==> src/rtl/bp_pht_ctrl.sv <==
// bp_pht_ctrl: gshare PHT sequencer (init sweep, lookups, queued RMW updates).
// Optional macro GHR_SPEC_EN selects speculative history with mispredict repair.
module bp_pht_ctrl #(
  parameter int         IDX_W    = 10,
  parameter int         Q_DEPTH  = 4,
  parameter logic [2:0] INIT_VAL = 3'b100
) (
  input  logic             clk,
  input  logic             rst,
  input  logic             lk_valid,
  input  logic [IDX_W-1:0] lk_pc_idx,
  output logic             lk_ready,
  output logic [IDX_W-1:0] lk_idx,
  output logic             pred_valid,
  output logic             pred_taken,
  input  logic             res_valid,
  input  logic [IDX_W-1:0] res_idx,
  input  logic             res_taken,
  input  logic             res_mispred,
  input  logic [IDX_W-1:0] res_ghr,
  output logic             res_ready,
  output logic             tbl_en,
  output logic             tbl_we,
  output logic [IDX_W-1:0] tbl_addr,
  output logic [2:0]       tbl_wdata,
  input  logic [2:0]       tbl_rdata,
  output logic [IDX_W-1:0] ghr,
  output logic             busy
);
  localparam int QW = $clog2(Q_DEPTH);
  localparam logic [QW:0] Q_FULL = (QW+1)'(Q_DEPTH);

  typedef enum logic [2:0] {
    S_INIT, S_IDLE, S_UPD_RD, S_UPD_CAP, S_UPD_WR
  } state_t;

  state_t           r_state;
  state_t           w_next;
  logic [IDX_W-1:0] r_ptr;
  logic [IDX_W-1:0] r_ghr;
  logic [IDX_W-1:0] r_q_idx [Q_DEPTH];
  logic             r_q_tkn [Q_DEPTH];
  logic [QW-1:0]    r_wp;
  logic [QW-1:0]    r_rp;
  logic [QW:0]      r_cnt;
  logic [2:0]       r_ctr;
  logic             r_pv;
  logic             w_lk;
  logic             w_push;
  logic             w_pop;
  logic             w_full;
  logic [IDX_W-1:0] w_head;
  logic             w_head_tkn;
  logic [2:0]       w_new;

  assign w_full     = (r_cnt == Q_FULL);
  assign lk_ready   = !rst && (r_state != S_INIT);
  assign w_lk       = lk_valid && lk_ready;
  assign lk_idx     = lk_pc_idx ^ r_ghr;
  assign res_ready  = rst || !w_full;
  assign w_push     = res_valid && !w_full;
  assign w_pop      = (r_state == S_UPD_WR) && !w_lk;
  assign w_head     = r_q_idx[r_rp];
  assign w_head_tkn = r_q_tkn[r_rp];
  assign pred_valid = r_pv;
  assign pred_taken = r_pv & tbl_rdata[2];
  assign ghr        = r_ghr;
  assign busy       = (r_state == S_INIT) || (r_cnt != '0);

  always_comb begin
    w_new = r_ctr;
    if (w_head_tkn) begin
      if (r_ctr != 3'd7) w_new = r_ctr + 3'd1;
    end else begin
      if (r_ctr != 3'd0) w_new = r_ctr - 3'd1;
    end
  end

  always_ff @(posedge clk) begin
    if (rst) r_state <= S_INIT;
    else     r_state <= w_next;
  end

  always_comb begin
    w_next = r_state;
    unique case (r_state)
      S_INIT:    if (r_ptr == '1) w_next = S_IDLE;
      S_IDLE:    if (r_cnt != '0) w_next = S_UPD_RD;
      S_UPD_RD:  if (!w_lk) w_next = S_UPD_CAP;
      S_UPD_CAP: w_next = S_UPD_WR;
      S_UPD_WR:  if (!w_lk) w_next = S_IDLE;
      default:   w_next = S_INIT;
    endcase
  end

  // Lookups always win the single port; update steps stall behind them.
  always_comb begin
    tbl_en    = 1'b0;
    tbl_we    = 1'b0;
    tbl_addr  = lk_idx;
    tbl_wdata = INIT_VAL;
    if (!rst) begin
      if (w_lk) begin
        tbl_en = 1'b1;
      end else begin
        unique case (r_state)
          S_INIT: begin
            tbl_en   = 1'b1;
            tbl_we   = 1'b1;
            tbl_addr = r_ptr;
          end
          S_UPD_RD: begin
            tbl_en   = 1'b1;
            tbl_addr = w_head;
          end
          S_UPD_WR: begin
            tbl_en    = 1'b1;
            tbl_we    = 1'b1;
            tbl_addr  = w_head;
            tbl_wdata = w_new;
          end
          default: ;
        endcase
      end
    end
  end

  always_ff @(posedge clk) begin
    if (w_push) begin
      r_q_idx[r_wp] <= res_idx;
      r_q_tkn[r_wp] <= res_taken;
    end
  end

  always_ff @(posedge clk) begin
    if (rst) begin
      r_ptr <= '0;
      r_wp  <= '0;
      r_rp  <= '0;
      r_cnt <= '0;
      r_pv  <= 1'b0;
      r_ctr <= '0;
    end else begin
      r_pv <= w_lk;
      if (r_state == S_INIT)    r_ptr <= r_ptr + 1'b1;
      if (r_state == S_UPD_CAP) r_ctr <= tbl_rdata;
      if (w_push) r_wp <= r_wp + 1'b1;
      if (w_pop)  r_rp <= r_rp + 1'b1;
      if (w_push && !w_pop)      r_cnt <= r_cnt + 1'b1;
      else if (!w_push && w_pop) r_cnt <= r_cnt - 1'b1;
    end
  end

`ifdef GHR_SPEC_EN
  // Mispredict repair overrides a same-cycle speculative shift.
  always_ff @(posedge clk) begin
    if (rst)
      r_ghr <= '0;
    else if (w_push && res_mispred)
      r_ghr <= {res_ghr[IDX_W-2:0], res_taken};
    else if (r_pv)
      r_ghr <= {r_ghr[IDX_W-2:0], tbl_rdata[2]};
  end
`else
  logic w_unused;
  assign w_unused = ^{res_mispred, res_ghr};

  always_ff @(posedge clk) begin
    if (rst)
      r_ghr <= '0;
    else if (w_push)
      r_ghr <= {r_ghr[IDX_W-2:0], res_taken};
  end
`endif

endmodule

==> config.mk <==
export PLATFORM = asap7
export DESIGN_NAME = bp_pht_ctrl
export DESIGN_NICKNAME = d
export VERILOG_FILES = /design/src/rtl/bp_pht_ctrl.sv
export SDC_FILE = /design/constraint.sdc
export NUM_CORES = 1
export LEC_CHECK = 0
export BUFFER_PORTS_ARGS = -buffer_cell BUFx3_ASAP7_75t_R
export CORE_MARGIN = 0.75
export CORE_UTILIZATION = 60
export CORNER = WC
export DETAILED_ROUTE_END_ITERATION = 10
export GPL_ROUTABILITY_DRIVEN = 0
export PLACE_DENSITY = 0.83
export SYNTH_ARGS = -nofsm -noshare
export SYNTH_HDL_FRONTEND = slang
export SYNTH_SLANG_ARGS = --single-unit
==> constraint.sdc <==
# times in ps, capacitances in fF
create_clock -name clk -period 589 [get_ports clk]
set_clock_uncertainty 15 [all_clocks]
set_input_delay 29.45 -clock clk [delete_from_list [all_inputs] [get_ports clk]]
set_output_delay 29.45 -clock clk [all_outputs]
set_load 2 [all_outputs]
# Word level (Yosys, flattened, before mapping)
# Memory sizes are Yosys's and may differ from the RTL's. A register that Yosys moved wholly into a read port is not among the register bits.
# Cells that the tools add are included.
totals:
  regBits: 34
  ram_bits: 44
  input_bits: 39
  wordCells: 80
  n_memories: 2
op_classes:
  n_addsub: 7
  n_eq_ne: 11
  n_mux: 28
  n_bitwise: 2
  n_reduce_logical: 22
mem_list:
  columns: ["name", "depth", "width", "read_ports", "rd_ports_with_merged_regs", "wr", "line", "text"]
  rows:
  - ["r_q_idx", 4, 10, 1, 1, 1, "41", "logic [IDX_W-1:0] r_q_idx [Q_DEPTH];"]
  - ["r_q_tkn", 4, 1, 1, 1, 1, "42", "logic r_q_tkn [Q_DEPTH];"]
ops:
  columns: ["cell", "n"]
  rows:
  - ["$mux 3", 12]
  - ["$mux 10", 2]
  - ["$pmux 10 s2", 1]
  - ["$pmux 3 s5", 1]
  - ["$add 10x1->10 const B", 1]
  - ["$eq 10x10->1 const B", 1]
  - ["$xor 10x10->10", 1]
  - ["$reduce_bool 3->1", 3]
  - ["$mux 1", 8]
  - ["$mux 2", 4]
  - ["$add 3x1->3 const B", 2]
  - ["$eq 3x2->1 const B", 2]
  - ["$eq 3x3->1 const B", 2]
  - ["$logic_and 1x1->1", 6]
  - ["$ne 2x2->1 const B", 3]
  - ["$sub 3x1->3 const B", 2]
  - ["$logic_not 1->1", 5]
  - ["$add 2x1->2 const B", 2]
  - ["$reduce_and 4->1", 1]
  - ["$reduce_or 2->1", 2]
  - ["$eq 3x1->1 const B", 1]
  - ["$logic_not 3->1", 1]
  - ["$ne 3x3->1 const B", 1]
  - ["$reduce_or 3->1", 1]
  - ["other kinds (4)", 5]

# Longest topological paths before layout
# Gate-level depths: netlist of run 1.
logic_depth:
  depth_word: 8
  depth_mapped: 8
  depth_no_buf: 5

# Worst setup path before layout of run 1
# OpenSTA, ideal clock, no wires.
synth_timing:
  path_kind: "flip-flop to flip-flop"
  start: "register r_ptr[1]"
  end: "register r_ptr[9]"
  setup_time_ps: 27.3
  arrival_ps: 365.5
  t_required_ps: 546.7
  path_slack_ps: 181.2
  path_stages_with_launch: 7
  n_path_buf: 1
  synth_period_minus_slack_ps: 407.8
  cell_sequence: "DFFHQNx1 OR4x1 OR4x1 OR3x1 NAND2x1 OA211x2 BUFx3"
synth_via:
  elab_chain_cells: 1
synth_rtl:
  columns: ["item", "line", "text"]
  rows:
  - ["start, declared", "39", "logic [IDX_W-1:0] r_ptr;"]
  - ["start signal, assigned", "145", "if (r_state == S_INIT) r_ptr <= r_ptr + 1'b1;"]
  - ["$add 10x1->10", "145", null]
# Every way passes these cells.
# A chain may end at the register's enable or synchronous reset.

==> results of run 1 <==
## cell usage after synthesis, drive strengths merged
master / n
NAND2: 36
OAI22: 1
OR2: 3
OR3: 10
AOI211: 2
XOR2: 1
OA211: 27
BUF: 48
OR4: 5
NOR3: 1
AOI21: 5
AND2: 10
OR5: 2
OA21: 8
INV: 59
AND3: 17
DFFHQN: 80
AO22: 10
NOR2: 56
NAND3: 1
AND4: 5
OAI21: 6
MAJ: 1
AO32: 10
AO21: 72
XNOR2: 16
## flip-flops by register name (all words and copies together) (netlist names), named ones only
name,count
r_ptr,10
ghr,10
r_wp,2
r_cnt,3
r_state,3
r_q_idx,40
pred_valid,1
r_rp,2
r_q_tkn,4
r_ctr,3
## stage by stage
| step | hold slack (ps) | worst slack [ps] | util [%] | std cells | total power, mW |
|---|---|---|---|---|---|
| after floorplan | 27.2 | 181 | - | 492 | 0.371 |
| after global routing | 2.55 | 4.11 | 71.2 | 672 | 0.492 |
| after CTS | 0.474 | 10.1 | 71.0 | 670 | 0.475 |
| final | 12.6 | 30.0 | 71.2 | 672 | 0.476 |
| after detailed placement | 52.2 | 122 | 64.9 | 592 | 0.398 |
| after global placement | 50.5 | 125 | 64.9 | 592 | 0.395 |
## critical path, cell delays in order, from the launching register on
cell and delay, ps:
DFFHQNx2 106, BUFx10 59, NAND2x1 19, OA211x2 54
AO21x1 41, AO32x1 50, AO22x1 41, BUFx3 32
## routing by layer
metal  global-route usage [%]  up-vias  part of all wire [%]
M2                       22.0     2309                    38
M7                          0        -                     0
M6                          0        0                     0
M1                          -     1829                     -
M5                       3.07        0                   3.4
M3                       21.3      237                    50
M4                       3.73       59                   8.8
## cell type report
| class | instances | area (sq um) | area share (%) |
|---|---|---|---|
| timing repair buffer | 138 | 11.2 | 15.5 |
| multi-input combinational | 305 | 30.9 | 43.0 |
| inverter | 59 | 2.64 | 3.67 |
| sequential | 80 | 23.4 | 32.5 |
| tap | 74 | 2.16 | 3.00 |
| clock buffer | 11 | 0.933 | 1.30 |
| clock inverter | 5 | 0.671 | 0.933 |
## worst max path at each step
stage | start | endpoint | depth (start not counted)
floorplan | r_ptr[1]$_SDFFE_PP0P_ | r_ptr[9]$_SDFFE_PP0P_ | 6
global placement | r_cnt[1]$_SDFFE_PP0P_ | r_q_idx[2][1]$_DFFE_PP_ | 6
detailed placement | r_cnt[1]$_SDFFE_PP0P_ | r_q_idx[2][6]$_DFFE_PP_ | 6
CTS | register | tbl_addr[4] | 7
global route | register | tbl_wdata[1] | 6
finish | register | tbl_addr[0] | 7
## report_power, final
part	internal, mW	total, mW	switching [mW]
registers	0.192	0.226	0.0332
logic	0.102	0.181	0.0775
clock network	0.0232	0.0692	0.0460
## what timing repair did
item,CTS,global route
endpoints found under the setup margin,4,10
resized for setup,1,3
cloned,0,0
setup buffers,0,1
hold endpoints to repair,72,1
hold buffers,62,1
## cells by family (layout without fill, tap and decap cells)
group                      Yosys count  in the layout  synth area share (%)
and+or+nand+nor                    146            146                  22.0
AOI/OAI and AO/OA                  141            141                  23.6
adders and majority gates            1              1                 0.214
buffers and inverters              107            213                  11.7
DFF                                 80             80                  38.0
xor gates and xnor gates            17             17                  4.46
==> flow_metrics.py, run 1 <==
metrics = {
    "outcome": {
        "run_status": "completed",
    },
    "cts": {
        "cts_tree": "done",
        "cts_root_buf": "BUFx2",
        "cts_made_buffers": 9,
        "cts.reportedPaths.clkPinSlew_ps": 65,
        "cts.htree.levels": 3,
        "clk_latency_ps": 104,
        "cts_sinks": 80,
        "cts_buffer_depth": 2,
    },
    "routing": {
        "drt-initial-drc-count": 92,
        "route.m4.wl_um": 96,
        "wl_m2_um": 411,
        "wl_m3_um": 546,
        "wire_per_inst_um": 1.63,
        "num_vias": 4434,
        "drtPass1Iterations": 3,
        "drc": 0,
        "ant_nets": 0,
        "drt-vias-per-instance": 6.60,
        "routed_wl_mm": 1.09,
    },
    "global_routing": {
        "grt_max_degree": 41,
        "grt.total_usage_pct": 10.3,
        "grt_pass1_vias": 4255,
        "grt_pass1_wl_mm": 1.83,
        "overflow": 0,
    },
    "synth": {
        "ys_top_cells_by_area": "DFFHQNx1 (38%), AO21x1 (10%), NOR2x1 (8.0%)",
        "synth-seq-cells": 80,
        "syn-cell-area_sq_um": 61.4,
        "synth.net_count": 531,
        "post_synth.cell_area_avg_sq_um": 0.125,
        "syn_inst": 492,
        "yosys_warnings": 1,
        "synth.largest_area_cell": "DFFHQNx1",
        "yosys.area.top_type_share_pct": 38.0,
        "ys_seq_area_share_pct": 38.0,
        "yosysUniqueCellTypes": 36,
    },
    "critical_path": {
        "endpoint_kind": "output port",
        "worstSetupPathType": "reg2out",
        "reg2reg_to": "r_q_idx[2][1]$_DFFE_PP_",
        "cp-start-kind": "register",
        "r2r_slack_ps": 85,
        "r2r_cells": 7,
        "required_ps": 545,
        "arrival_ps": 515,
        "r2r_start": "r_cnt[1]$_SDFFE_PP0P_",
        "cp_max_fo": 40,
    },
    "hold_path": {
        "hold_end": "r_q_idx[0][2]$_DFFE_PP_",
        "whs_path_depth": 5,
        "min_from": "res_idx[2]",
        "hold_path_class": "in2reg",
    },
    "job": {
        "maxCapViolCount": 0,
    },
    "final_layout": {
        "n_antenna_cell": 0,
        "n_fill_cell": 493,
        "fin_area_sq_um": 71.9,
        "nets": 632,
        "final_cell_mix": "BUFx2 (80), DFFHQNx1 (78), AO21x1 (72), BUFx3 (67), INVx1 (58)",
        "layout_commonest_cell": "BUFx2",
        "final_layout_size_suffix_gt1_share_pct": 38.3,
        "area_growth_pct": 17.0,
    },
    "sta": {
        "report.final.slew_viol_count": 0,
        "hold_viol_final": 0,
        "fmax_mhz": 1790,
        "min_period_ps": 559,
        "tightestPinTransition_ps": 189,
        "final.setup.tns_ps": 0,
        "rsz0062_at_grt": "false",
        "period_share_pct": 94.9,
        "maxSlewHeadroom_pct": 40.9,
        "setup_viol_count_final": 0,
    },
    "place": {
        "placed_area_sq_um": 65.5,
        "portBuffers": 67,
        "dpl.hpwl_um": 742,
    },
    "power": {
        "ir_drop_uv": 3120,
        "p_leak_nw": 889,
        "p_per_area_nw_per_um2": 6620,
    },
    "floorplan": {
        "die_area_sq_um": 135,
        "io-pin-count": 79,
        "design.core.area_sq_um": 101,
        "die_w_um": 11.6,
        "chipHeight_um": 11.6,
        "num_rows": 37,
        "start_util_pct": 60.9,
    },
}
Power figures use the tool's default switching activity.
==> run 2, diff against run 1 <==
CELL_PAD_IN_SITES_DETAIL_PLACEMENT = 1   (was not set)
CELL_PAD_IN_SITES_GLOBAL_PLACEMENT = 1   (was not set)
CORE_UTILIZATION = 48   (was 60)
PLACE_DENSITY = 0.85   (was 0.83)
==> flow_metrics.py, run 2 (same netlist as run 1, synthesis figures left out) <==
metrics = {
    "critical_path": {
        "r2r_slack_ps": 101,
        "cp-start-kind": "register",
        "arrival_ps": 515,
        "crit_chain": "BUFx6f > NAND2x1 > OA211x2 > AO21x1 > AO32x1 > AO22x1 > BUFx3",
        "slowest_delay_ps": 105,
        "reg2reg_to": "r_q_idx[0][9]$_DFFE_PP_",
        "critPathBufInv": 2,
        "worstSetupPathType": "reg2out",
        "r2r_start": "r_cnt[0]$_SDFFE_PP0P_",
        "required_ps": 545,
        "cp_max_fo": 40,
        "critical-path-slowest-cell": "DFFHQNx2",
        "crit_family": "compound AO/OA/AOI/OAI gates",
        "r2r_cells": 6,
        "endpoint_kind": "output port",
    },
    "sta": {
        "maxSlewHeadroom_pct": 36.1,
        "fmax_mhz": 1790,
        "hold_viol_final": 0,
        "min_period_ps": 559,
        "rsz0062_at_grt": "false",
        "final.setup.tns_ps": 0,
        "period_share_pct": 94.9,
        "tightestPinTransition_ps": 204,
        "setup_viol_count_final": 0,
        "report.final.slew_viol_count": 0,
    },
    "global_routing": {
        "grt_use_m2_pct": 20.2,
        "grt-busiest-layer": "M2",
        "gr-usage-m3_pct": 19.8,
        "grt.total_usage_pct": 9.42,
        "grt_max_degree": 41,
        "m4_usage_pct": 2.95,
        "overflow": 0,
        "grt_pass1_wl_mm": 2.00,
        "grt_pass1_vias": 4348,
    },
    "cts": {
        "clk_latency_ps": 92,
        "cts_root_buf": "BUFx4",
        "cts.htree.levels": 3,
        "post-cts-setup-buffers": 0,
        "cts.reportedPaths.clkPinSlew_ps": 40,
        "cts_made_buffers": 9,
        "cts_tree": "done",
        "cts_buffer_depth": 2,
        "cts_sinks": 80,
    },
    "power": {
        "cell_internal_pwr_mw": 0.322,
        "pwr-share-clk_pct": 16.2,
        "pwr-share-comb_pct": 36.2,
        "ir_drop_uv": 2770,
        "p_per_area_nw_per_um2": 6810,
        "swShare_pct": 31.9,
        "switching_power_mw": 0.151,
        "p_leak_nw": 856,
        "p_seq_share_pct": 47.7,
    },
    "hold_path": {
        "hold_path_class": "in2reg",
        "min_from": "res_idx[5]",
        "whs_path_depth": 4,
        "hold_end": "r_q_idx[3][5]$_DFFE_PP_",
    },
    "final_layout": {
        "regMostFlops": "r_q_idx",
        "largest_reg_flops": 40,
        "final_cell_mix": "DFFHQNx1 (79), AO21x1 (72), BUFx3 (68), INVx1 (58), NOR2x1 (56)",
        "layout_commonest_cell": "DFFHQNx1",
        "n_antenna_cell": 0,
        "stdcell_count": 648,
        "final_layout_size_suffix_gt1_share_pct": 34.8,
        "nets": 600,
        "area_growth_pct": 13.6,
    },
    "outcome": {
        "run_status": "completed",
    },
    "floorplan": {
        "die_area_sq_um": 164,
        "start_util_pct": 49.2,
        "num_rows": 41,
        "chipHeight_um": 12.8,
        "design.core.area_sq_um": 125,
        "die_w_um": 12.8,
        "io-pin-count": 79,
    },
    "place": {
        "dpl.hpwl_um": 873,
        "dp.cells": 599,
        "portBuffers": 67,
    },
    "routing": {
        "drt-initial-drc-count": 104,
        "routed_wl_mm": 1.22,
        "ant_nets": 0,
        "drc": 0,
        "drtPass1Iterations": 3,
        "wire_per_inst_um": 1.88,
        "drt-vias-per-instance": 6.69,
        "num_vias": 4332,
    },
    "job": {
        "maxCapViolCount": 0,
    },
}
-- run 2: cell types whose count changed in the layout (fill, tap and decap cells not counted), sizes merged --
cell,delta
CKINVDC,-1
BUF,-29
INV,-2
-- run 2: cell type report --
| type | count | area [sq um] |
|---|---|---|
| flip-flops and latches | 80 | 23.3 |
| fillers | 924 | 55.2 |
| repair buffers | 106 | 8.79 |
| multi-input cells | 305 | 30.9 |
| clock inverters | 2 | 0.175 |
| clock buffers | 14 | 1.46 |
| inverters | 59 | 2.64 |
| well taps | 82 | 2.39 |
-- run 2: repair_timing --
item	4_1_cts	5_1_grt
setup endpoints to repair	0	6
hold buffers	33	0
gates resized for setup	0	2
endpoints found under the hold margin	52	0
-- run 2: worst reg2reg max path, delay by kind of cell (launching register included) --
kind	cells	stage delay, ps
buffers and inverters	1	91
AOI/OAI and AO/OA	2	107
and+or+nand+nor	3	141
DFF	1	132
-- run 2: how the worst max path moves through the flow --
| stage | from | to | slack, ps | cells past startpoint |
|---|---|---|---|---|
| detailed placement | r_cnt[0]$_SDFFE_PP0P_ | r_q_idx[0][0]$_DFFE_PP_ | 108 | 6 |
| global route | register | tbl_addr[6] | 13 | 7 |
| finish | register | tbl_addr[5] | 30 | 7 |
| floorplan | r_ptr[1]$_SDFFE_PP0P_ | r_ptr[9]$_SDFFE_PP0P_ | 181 | 6 |
| CTS | register | tbl_addr[6] | 14 | 7 |
| global placement | r_state[0]$_SDFFE_PP0P_ | r_ptr[3]$_SDFFE_PP0P_ | 112 | 6 |
-- run 2: metal layers --
| layer | vias up | wire (um) | share of wire, % |
|---|---|---|---|
| M1 | 1764 | - | - |
| M2 | 2337 | 456 | 37 |
| M3 | 182 | 621 | 51 |
| M4 | 49 | 100 | 8.2 |
| M5 | 0 | 38 | 3.1 |
| M6 | 0 | 0 | 0 |
| M7 | - | 0 | 0 |
-- run 2: power by group through the flow --
stage               Clock (mW)  Sequential [mW]  Combinational [mW]
finish                  0.0767            0.226               0.172
global route            0.0816            0.229               0.181
CTS                     0.0775            0.226               0.172
detailed placement           0            0.232               0.168
global placement             0            0.231               0.165
floorplan                    0            0.225               0.146
-- run 2: through the flow --
stage          instance area (sq um)  total power, mW  hold slack [ps]  util [%]  worst slack (ps)
2_1_floorplan                   61.4            0.371             27.2         -               181
3_5_place_dp                    65.7            0.400             53.8      52.5               108
6_report                        69.7            0.475             5.88      55.8              29.9
3_3_place_gp                    65.7            0.396             53.5      52.5               112
4_1_cts                         69.7            0.476             4.28      55.8              13.9
5_1_grt                         69.7            0.493             2.05      55.8              13.5
==> run 3, diff against run 2 <==
REMOVE_ABC_BUFFERS = 1   (was not set)
==> flow_metrics.py, run 3 (same netlist as run 1, synthesis figures left out) <==
metrics = {
    "final_layout": {
        "nets": 609,
        "layout_commonest_cell": "DFFHQNx1",
        "area_growth_pct": 15.4,
        "n_fill_cell": 922,
        "regMostFlops": "r_q_idx",
        "stdcell_count": 657,
        "fin_area_sq_um": 70.9,
        "final_cell_mix": "DFFHQNx1 (79), AO21x1 (72), BUFx3 (68), INVx1 (58), NOR2x1 (56)",
        "largest_reg_flops": 40,
        "final_layout_size_suffix_gt1_share_pct": 35.7,
        "n_antenna_cell": 0,
    },
    "power": {
        "ir_drop_uv": 4250,
        "p_per_area_nw_per_um2": 6920,
        "p_leak_nw": 883,
        "power_mw": 0.491,
    },
    "global_routing": {
        "grt_max_degree": 38,
        "grt_pass1_wl_mm": 1.97,
        "overflow": 0,
        "grt.total_usage_pct": 9.26,
        "grt_pass1_vias": 4269,
    },
    "sta": {
        "final.setup.tns_ps": 0,
        "hold_viol_final": 0,
        "fmax_mhz": 1780,
        "worst_slack_ps": 28.3,
        "report.final.slew_viol_count": 0,
        "tightestPinTransition_ps": 195,
        "setup_viol_count_final": 0,
        "maxSlewHeadroom_pct": 39.1,
        "rsz0062_at_grt": "false",
        "min_period_ps": 561,
        "period_share_pct": 95.2,
    },
    "critical_path": {
        "arrival_ps": 516,
        "r2r_cells": 6,
        "r2r_slack_ps": 110,
        "reg2reg_to": "r_q_idx[0][5]$_DFFE_PP_",
        "worstSetupPathType": "reg2out",
        "endpoint_kind": "output port",
        "cp-start-kind": "register",
        "r2r_start": "r_cnt[0]$_SDFFE_PP0P_",
        "cp_max_fo": 10,
        "required_ps": 545,
    },
    "routing": {
        "routed_wl_mm": 1.20,
        "drc": 0,
        "ant_nets": 0,
        "drt-initial-drc-count": 76,
        "drtPass1Iterations": 3,
        "wire_per_inst_um": 1.83,
        "num_vias": 4331,
        "drt-vias-per-instance": 6.59,
    },
    "hold_path": {
        "hold_end": "r_q_idx[0][8]$_DFFE_PP_",
        "hold_path_class": "in2reg",
        "whs_path_depth": 4,
        "min_from": "res_idx[8]",
    },
    "place": {
        "place_ws_ps": 97.5,
        "placed_area_sq_um": 65.8,
        "dpl.hpwl_um": 827,
        "dp.cells": 600,
        "portBuffers": 67,
    },
    "cts": {
        "cts.reportedPaths.clkPinSlew_ps": 38,
        "cts_tree": "done",
        "cts_root_buf": "BUFx4",
        "cts_buffer_depth": 2,
        "clk_latency_ps": 93,
        "cts.htree.levels": 3,
        "cts_sinks": 80,
        "cts_made_buffers": 9,
    },
    "floorplan": {
        "design.core.area_sq_um": 125,
        "num_rows": 41,
        "die_w_um": 12.8,
        "start_util_pct": 49.2,
        "chipHeight_um": 12.8,
        "io-pin-count": 79,
        "die_area_sq_um": 164,
    },
    "job": {
        "maxCapViolCount": 0,
    },
    "outcome": {
        "run_status": "completed",
    },
}
-- run 3: changes by cell type in the layout (fill, tap and decap cells not counted), sizes merged --
cell,previous run,this run
BUF,120,128
INV,61,62
-- run 3: worst max path at each step --
stage                                 start            to  slack (ps)  depth (start not counted)
global route        r_state[1]$_SDFFE_PP0P_   tbl_addr[1]          12                          5
CTS                                register  tbl_wdata[1]        -0.2                          6
finish              r_state[1]$_SDFFE_PP0P_   tbl_addr[1]          28                          5
global placement                   register   tbl_addr[2]          98                          7
detailed placement                 register   tbl_addr[1]          97                          7
floorplan                          register  tbl_wdata[1]           3                          5
-- run 3: where the power goes --
part	total, mW	internal (mW)	switching, mW
Sequential	0.227	0.193	0.0339
Clock	0.0927	0.0489	0.0438
Combinational	0.171	0.0949	0.0758
Total	0.491	0.336	0.153
-- run 3: stage by stage --
step | util, % | hold slack, ps
3_5_place_dp | 52.6 | 52.4
4_1_cts | 56.3 | 0.222
6_report | 56.7 | 5.88
3_3_place_gp | 52.6 | 51.4
2_1_floorplan | - | 5.77
5_1_grt | 56.7 | 0.941
-- run 3: layout make-up --
| cell class | count | area [sq um] | area share [%] |
|---|---|---|---|
| multi-input combinational | 305 | 30.9 | 43.6 |
| inverter | 59 | 2.64 | 3.72 |
| sequential | 80 | 23.3 | 32.9 |
| timing repair buffer | 115 | 9.52 | 13.4 |
| clock buffer | 13 | 1.84 | 2.59 |
| tap | 82 | 2.39 | 3.37 |
| clock inverter | 3 | 0.219 | 0.309 |
-- run 3: critical path: stages, from the launching register on --
cell and delay, ps:
DFFHQNx1 147, INVx1 49, MAJx2 55, OR3x1 78
AO22x1 56, BUFx3 33
-- run 3: timing repair --
action	in CTS	in global routing
endpoints found under the hold margin	60	2
endpoints found under the setup margin	6	7
pin swaps	2	0
hold buffers	33	1
setup buffers	1	6
resized for setup	1	0
-- run 3: metal layers --
| layer | wire length (um) | vias to the layer above | GRT usage [%] | share of wire (%) |
|---|---|---|---|---|
| M6 | 0 | 0 | 0 | 0 |
| M5 | 37 | 0 | 2.65 | 3.1 |
| M4 | 71 | 51 | 2.61 | 5.9 |
| M1 | - | 1782 | - | - |
| M7 | 0 | - | 0 | 0 |
| M3 | 622 | 184 | 19.7 | 52 |
| M2 | 473 | 2314 | 19.9 | 39 |
